## config.mk

```make
export PLATFORM = ihp-sg13g2
export DESIGN_NAME = partition_tt_sweeper
export DESIGN_NICKNAME = d
export VERILOG_FILES = /design/src/rtl/partition_sweep_pkg.sv /design/src/rtl/partition_tt_sweeper.sv
export SDC_FILE = /design/constraint.sdc
export NUM_CORES = 1
export LEC_CHECK = 0
export BUFFER_PORTS_ARGS = -buffer_cell sg13g2_buf_2
export CAP_MARGIN = 5
export CELL_PAD_IN_SITES_DETAIL_PLACEMENT = 1
export CELL_PAD_IN_SITES_GLOBAL_PLACEMENT = 1
export CORE_AREA = 25 25 99 102
export DETAILED_ROUTE_END_ITERATION = 6
export DIE_AREA = 0 0 124 127
export GPL_TIMING_DRIVEN = 0
export PLACE_DENSITY_LB_ADDON = 0.15
export SLEW_MARGIN = 20
export SYNTH_ARGS = -nofsm -noshare
export SYNTH_HDL_FRONTEND = slang
export SYNTH_SLANG_ARGS = --single-unit
```

## constraint.sdc

```tcl
create_clock -name clk -period 1.2 [get_ports clk]
set_input_delay 0.06 -clock clk [delete_from_list [all_inputs] [get_ports clk]]
set_output_delay 0.06 -clock clk [all_outputs]
set_load 0.01 [all_outputs]
```

## src/rtl/partition_sweep_pkg.sv

```systemverilog
// rtl/partition_sweep_pkg.sv - shared types and width helpers for the partition truth-table sweeper
package partition_sweep_pkg;

  typedef enum logic [1:0] {
    ST_IDLE,
    ST_SETTLE,
    ST_EMIT,
    ST_DONE
  } sweep_state_e;

  // Widest partition output the popcount helper has to cover.
  localparam int POP_W = 32;

  function automatic int err_cnt_w(input int n_in);
    return n_in + 1;
  endfunction

  function automatic int err_bits_w(input int n_in, input int n_out);
    return n_in + $clog2(n_out + 1);
  endfunction

  function automatic int settle_w(input int settle_cyc);
    return (settle_cyc > 1) ? $clog2(settle_cyc) : 1;
  endfunction

  function automatic logic [5:0] popcount(input logic [POP_W-1:0] v);
    logic [5:0] n;
    n = '0;
    for (int i = 0; i < POP_W; i++) begin
      n = n + {5'b0, v[i]};
    end
    return n;
  endfunction

endpackage

```

## src/rtl/partition_tt_sweeper.sv

```systemverilog
// rtl/partition_tt_sweeper.sv - exhaustive truth-table sweeper for one combinational partition
// Optional golden-reference mismatch counters are enabled by PARTITION_TT_GOLDEN_CMP_EN.
module partition_tt_sweeper
  import partition_sweep_pkg::*;
#(
  parameter int N_IN       = 6,
  parameter int N_OUT      = 4,
  parameter int SETTLE_CYC = 1
) (
  input  logic             clk,
  input  logic             rst_n,
  input  logic             start,
  input  logic             abort,
  output logic             busy,
  output logic             done,
  output logic [N_IN-1:0]  pi_o,
  input  logic [N_OUT-1:0] po_i,
  output logic             tt_valid,
  input  logic             tt_ready,
  output logic [N_IN-1:0]  tt_index,
  output logic [N_OUT-1:0] tt_data
`ifdef PARTITION_TT_GOLDEN_CMP_EN
  ,
  input  logic [N_OUT-1:0]                     ref_po_i,
  output logic [err_cnt_w(N_IN)-1:0]           err_cnt,
  output logic [err_bits_w(N_IN, N_OUT)-1:0]   err_bits
`endif
);

  localparam int                CNT_W       = settle_w(SETTLE_CYC);
  localparam logic [CNT_W-1:0]  SETTLE_LAST = CNT_W'(SETTLE_CYC - 1);
  localparam logic [N_IN-1:0]   PI_LAST     = '1;

  sweep_state_e     state, state_nxt;
  logic [CNT_W-1:0] settle_cnt;
  logic             load, capture, accept;

  always_comb begin
    state_nxt = state;
    load      = 1'b0;
    capture   = 1'b0;
    accept    = 1'b0;
    case (state)
      ST_IDLE: begin
        if (start && !abort) begin
          state_nxt = ST_SETTLE;
          load      = 1'b1;
        end
      end
      ST_SETTLE: begin
        if (abort) begin
          state_nxt = ST_IDLE;
        end else if (settle_cnt == '0) begin
          capture   = 1'b1;
          state_nxt = ST_EMIT;
        end
      end
      ST_EMIT: begin
        // abort outranks a simultaneous handshake
        if (abort) begin
          state_nxt = ST_IDLE;
        end else if (tt_valid && tt_ready) begin
          accept    = 1'b1;
          state_nxt = (pi_o == PI_LAST) ? ST_DONE : ST_SETTLE;
        end
      end
      ST_DONE: state_nxt = ST_IDLE;
      default: state_nxt = ST_IDLE;
    endcase
  end

  always_ff @(posedge clk) begin
    if (!rst_n) begin
      state      <= ST_IDLE;
      settle_cnt <= '0;
      pi_o       <= '0;
      tt_valid   <= 1'b0;
      tt_index   <= '0;
      tt_data    <= '0;
    end else begin
      state    <= state_nxt;
      tt_valid <= (state_nxt == ST_EMIT);
      if (load) begin
        pi_o <= '0;
      end else if (accept && state_nxt == ST_SETTLE) begin
        pi_o <= pi_o + N_IN'(1);
      end
      // reload on every entry into SETTLE, count down while holding
      if (state_nxt == ST_SETTLE && state != ST_SETTLE) begin
        settle_cnt <= SETTLE_LAST;
      end else if (state == ST_SETTLE) begin
        settle_cnt <= settle_cnt - CNT_W'(1);
      end
      if (capture) begin
        tt_data  <= po_i;
        tt_index <= pi_o;
      end
    end
  end

  assign busy = (state == ST_SETTLE) || (state == ST_EMIT);
  assign done = (state == ST_DONE);

`ifdef PARTITION_TT_GOLDEN_CMP_EN
  localparam int ERRC_W = err_cnt_w(N_IN);
  localparam int ERRB_W = err_bits_w(N_IN, N_OUT);

  logic [N_OUT-1:0] diff;
  assign diff = po_i ^ ref_po_i;

  always_ff @(posedge clk) begin
    if (!rst_n || load) begin
      err_cnt  <= '0;
      err_bits <= '0;
    end else if (capture && diff != '0) begin
      err_cnt  <= err_cnt + ERRC_W'(1);
      err_bits <= err_bits + ERRB_W'(popcount(POP_W'(diff)));
    end
  end
`endif

endmodule

```

Yosys cells after proc, flatten, opt, wreduce, memory -nomap -nowiden
Index checks and enable logic that the tools add are counted.

Register bits: 20. Input port bits: 9. Output and inout port bits: 19.

$add $sub $neg: 2. Equal/unequal tests: 7. Multiplexer cells: 15. Bitwise gates (word level): 1. Reductions and logical operators: 9.

Operators by type and width (number): 2-to-1 mux 2 bit (6); 2-to-1 mux 1 bit (8); case mux 2 bit (4 select lines) (1); adder 6 x 1 -> 6 bit, second input constant (1); == test 2 bit, second input constant (3); == test 6 bit, second input constant (1); == test 2 x 1 -> 1 bit, second input constant (2); logical AND 1 bit (4); OR reduction 2 bit (2); zero test 2 bit (1); inequality test 2 x 1 -> 1 bit, second input constant (1); zero test 1 bit (1); logical OR 1 bit (1); inverter 1 bit (1); subtractor 1 bit, second input constant (1).

Logic depth before layout (Yosys ltp)
Word-level depth: 8. Depth in mapped cells: 6. Gate-level depth less buffers: 4.

Worst setup path before layout
OpenSTA, ideal clock, no wires.

Path kind: register to register. Start point: register state[0]. End point: register pi_o[2]. Library setup time: 0.122 ns. Arrival time: 0.860 ns. Path slack: 0.218 ns. Cell stages (with the launch flop): 5. Path buffers: 0. Clock period less this slack: 0.982 ns. Path through: dfrbpq_1 > nor2_2 > nand4_1 > nor3_1 > mux2_1.

Word-level cells in the longest chain between the ends: 5. Elaborated cells on any way between the ends: 15.

Ends and longest elaborated chain: from (decl) (line partition_tt_sweeper.sv:34) `sweep_state_e state, state_nxt;`; from (signal assigned) (line partition_tt_sweeper.sv:81) `state <= state_nxt;`; 2-to-1 mux 2 bit (on tied branches) (line partition_tt_sweeper.sv:62, partition_tt_sweeper.sv:53); 2-to-1 mux 2 bit (on tied branches) (line partition_tt_sweeper.sv:60, partition_tt_sweeper.sv:51); case mux 2 bit (4 select lines) (line partition_tt_sweeper.sv:43) `case (state)`; == test 2 x 1 -> 1 bit (line partition_tt_sweeper.sv:85) `end else if (accept && state_nxt == ST_SETTLE) begin`; logical AND 1 bit (line partition_tt_sweeper.sv:85); to (signal assigned) (line partition_tt_sweeper.sv:86) `pi_o <= pi_o + N_IN'(1);`; to (decl) (line partition_tt_sweeper.sv:16) `output logic [N_IN-1:0] pi_o,`.

Several ways; a longest one is shown, not always the timed one. A chain may end at the register's enable or synchronous reset.

Worst setup path in the final report
Start point: register pi_o[0]. End point: register tt_valid.

Word-level cells in the longest chain between the ends: 6.

Ends and longest elaborated chain: == test 6 bit (line partition_tt_sweeper.sv:64) `state_nxt = (pi_o == PI_LAST) ? ST_DONE : ST_SETTLE;`; 2-to-1 mux 2 bit (line partition_tt_sweeper.sv:64); 2-to-1 mux 2 bit (line partition_tt_sweeper.sv:62) `end else if (tt_valid && tt_ready) begin`; 2-to-1 mux 2 bit (line partition_tt_sweeper.sv:60) `if (abort) begin`; case mux 2 bit (4 select lines) (line partition_tt_sweeper.sv:43); == test 2 bit (line partition_tt_sweeper.sv:82) `tt_valid <= (state_nxt == ST_EMIT);`; to (signal assigned) (line partition_tt_sweeper.sv:82); to (decl) (line partition_tt_sweeper.sv:18) `output logic tt_valid,`.

Every way passes these cells.

==> impl_metrics.csv <==
group,metric,value,unit
synth,yosys_warnings,1,
place,dpl_cell_area,0.002281,mm²
setup_path,path_class,"flop to flop",
floorplanning,rows,19,
power_and_ir_drop,netSwitchingFraction,15.26,%
synth,ys_types,24,
global_route,grt_usage,3.778,%
timing,worst_pin_slew,0.2368,ns
synth,ys_seq_area_share,52.63,%
setup_path,critPathLaunchType,"flop",
timing,fin_crit_sh,90.90,%
setup_path,critPathCaptureType,"flop",
timing,fin_ws,0.1092,ns
timing,fin_tns_setup,0,ns
timing,hold_viol,0,
setup_path,cp_data_arrival_time,1.16,ns
floorplanning,tapCellCount,0,
timing,relSlewSlack,90.56,%
clocking,cts_root_buffer,"buf_4",
synth,synthCells,115,
cells_and_area,final_cell_mix,"30 x buf_2, 20 x dfrbpq_1, 20 x tiehi",
drt,vias,900,
power_and_ir_drop,power.share.clock,23.6,%
global_route,grt_antenna_before_repair,0,
clocking,cts_tree,"done",
floorplanning,core,0.005274,mm²
power_and_ir_drop,powerDensity,539.8,mW/mm²
drt,post_drt_wl_per_cell,23.77,µm
clocking,cts_buffers,5,
cells_and_area,fin_nets,183,
cells_and_area,num_antenna_cells,0,
global_route,grt_pass1_wl,6.487,mm
place,dp_worst_setup_slack,-0.04027,ns
cells_and_area,syn_to_final_growth,27.68,%
place,portBuffers,27,
power_and_ir_drop,internal_power,0.001087,W
power_and_ir_drop,p_switching,0.0001958,W
synth,synth_seq_cells,20,
clocking,clock_sinks,20,
global_route,grt_overflow,0,
timing,clock_skew,0.005508,ns
timing,finalMaxSlewViolations,0,
clocking,cts_hold_buf,0,
floorplanning,fp.dieW,124,µm
power_and_ir_drop,combPwrFrac,5.4,%
setup_path,r2r_start,"pi_o[0]",
floorplanning,die-area,0.01575,mm²
job,cap_violations,0,
power_and_ir_drop,seqPwrFrac,71.1,%
cells_and_area,final_common_cell,"buf_2",
worst_hold_path,min_from,"rst_n",
place,place.gp.congestion,0.5059,
global_route,grt_pass1_vias,1007,
run_status,status,"complete, no violations",
drt,drt-initial-drc-count,52,
global_route,grt_max_degree,9,
power_and_ir_drop,leakage,170.1,nW
timing,timing.fmax,916.8,MHz
cells_and_area,design_area,0.002377,mm²
timing,drv_fanout,0,
clocking,path_clk_slew,0.04,ns
drt,via_per_inst,5.233,
floorplanning,io_pins,28,
worst_hold_path,min-delay-path-class,"input pin to flop",
place,dp_hpwl,3.264,mm
timing,setup_viol,0,
setup_path,r2r_slack,0.11,ns
setup_path,crit_path_max_fanout,7,
clocking,htreeDepth,2,
power_and_ir_drop,ir_drop,0.002045,V
synth,syn-mean-instance-area,16.19,µm²
drt,drc,0,
setup_path,required,1.27,ns
synth,synth_area,0.001862,mm²
clocking,clk_path_buf_depth,2,
drt,drt-pass1-iter-count,4,
drt,drtAntennaViolNets,0,
cells_and_area,drive_gt1_share,23.26,%
setup_path,startpoint,"pi_o[0]",
clocking,clkLatencyLatePin,0.19,ns
floorplanning,initial_utilization,35.29,%
floorplanning,die_y,127,µm
drt,routed_wl,4.088,mm
timing,fin_crit,1.091,ns
-- path summary, 6_finish.rpt --
kind                                     to  cells past startpoint
worst max-delay path               tt_valid                      4
worst min register to register  tt_index[4]                      2
worst max register to register     tt_valid                      4
worst min-delay path               state[0]                      2
-- worst max-delay path: stages (launching register included) --
cell and delay, ns:
dfrbpq_1 0.25, nand4_1 0.22, or2_1 0.18, a221oi_1 0.18, nor2b_1 0.14
-- per-layer routing --
metal / track usage, % / up-vias / part of all wire, % / wire (µm)
Metal4: 0 / 0 / 0 / 0
Metal5: 0 / - / 0 / 0
Metal1: - / 509 / - / -
Metal3: 5.754 / 0 / 42 / 1697
Metal2: 9.893 / 391 / 58 / 2390
-- stage by stage --
stage	std cells	power [W]	hold slack [ns]	util, %
3_3_place_gp	161	0.0009848	0.2363	42.55
2_1_floorplan	134	0.0009611	0.1465	-
4_1_cts	171	0.001297	0.04237	44.69
6_report	172	0.001283	0.04556	45.06
5_1_grt	172	0.001333	0.03554	45.06
3_5_place_dp	166	0.0009896	0.2479	43.24
-- kinds of logic after synthesis --
| kind of cell | synth area share, % |
|---|---|
| compound gates | 10.23 |
| xor+xnor | 0.7797 |
| buf+inv | 3.606 |
| flops | 52.63 |
| mux | 2.924 |
| other cells | 0.3899 |
| simple gates | 29.43 |
-- flip-flops by register name, summed over array words and instances, names as in the netlist --
register / flops
tt_data: 4
pi_o: 6
tt_index: 6
settle_cnt: 1
state: 2
tt_valid: 1
-- synth_stat cells --
cell type	count	area, µm²
dfrbpq_1	20	979.8
nor2_2	1	10.89
and2_1	6	54.43
nor4_2	1	21.77
nor3_1	2	18.14
nand3_1	13	117.9
nor2b_1	3	27.22
inv_1	3	16.33
a221oi_1	1	14.52
or2_1	1	9.072
nor2_1	8	58.06
buf_1	5	36.29
o21ai_1	3	27.22
nand2_1	16	116.1
and3_1	1	12.70
xor2_1	1	14.52
buf_4	1	14.52
nand3b_1	3	38.10
nand2b_1	1	9.072
nand4_1	5	54.43
a21oi_1	15	136.1
tiehi	1	7.258
a21o_1	1	12.70
mux2_1	3	54.43
-- layout make-up --
cell class / instances / area [µm²]
fillers: 397 / 2898
flip-flops and latches: 20 / 979.8
multi-input cells: 85 / 811.0
repair buffers: 33 / 301.2
tie cells: 20 / 145.2
clock buffers: 5 / 72.58
plain buffers: 6 / 50.80
inverters: 3 / 16.33
-- power groups by stage --
| stage | registers (W) | clock network, W | logic, W |
|---|---|---|---|
| 6_report | 0.000912 | 0.000303 | 0.0000689 |
| 5_1_grt | 0.000911 | 0.000342 | 0.0000793 |
| 4_1_cts | 0.000911 | 0.000318 | 0.0000677 |
| 3_5_place_dp | 0.000923 | 0 | 0.0000669 |
| 3_3_place_gp | 0.000922 | 0 | 0.0000625 |
| 2_1_floorplan | 0.000923 | 0 | 0.0000383 |
-- repair_timing --
action                                  in CTS  in global routing
endpoints found under the setup margin       8                 11
resized for setup                            1                  3
pin swaps                                    0                  1
setup buffers                                0                  1
Power figures use the tool's default switching activity.
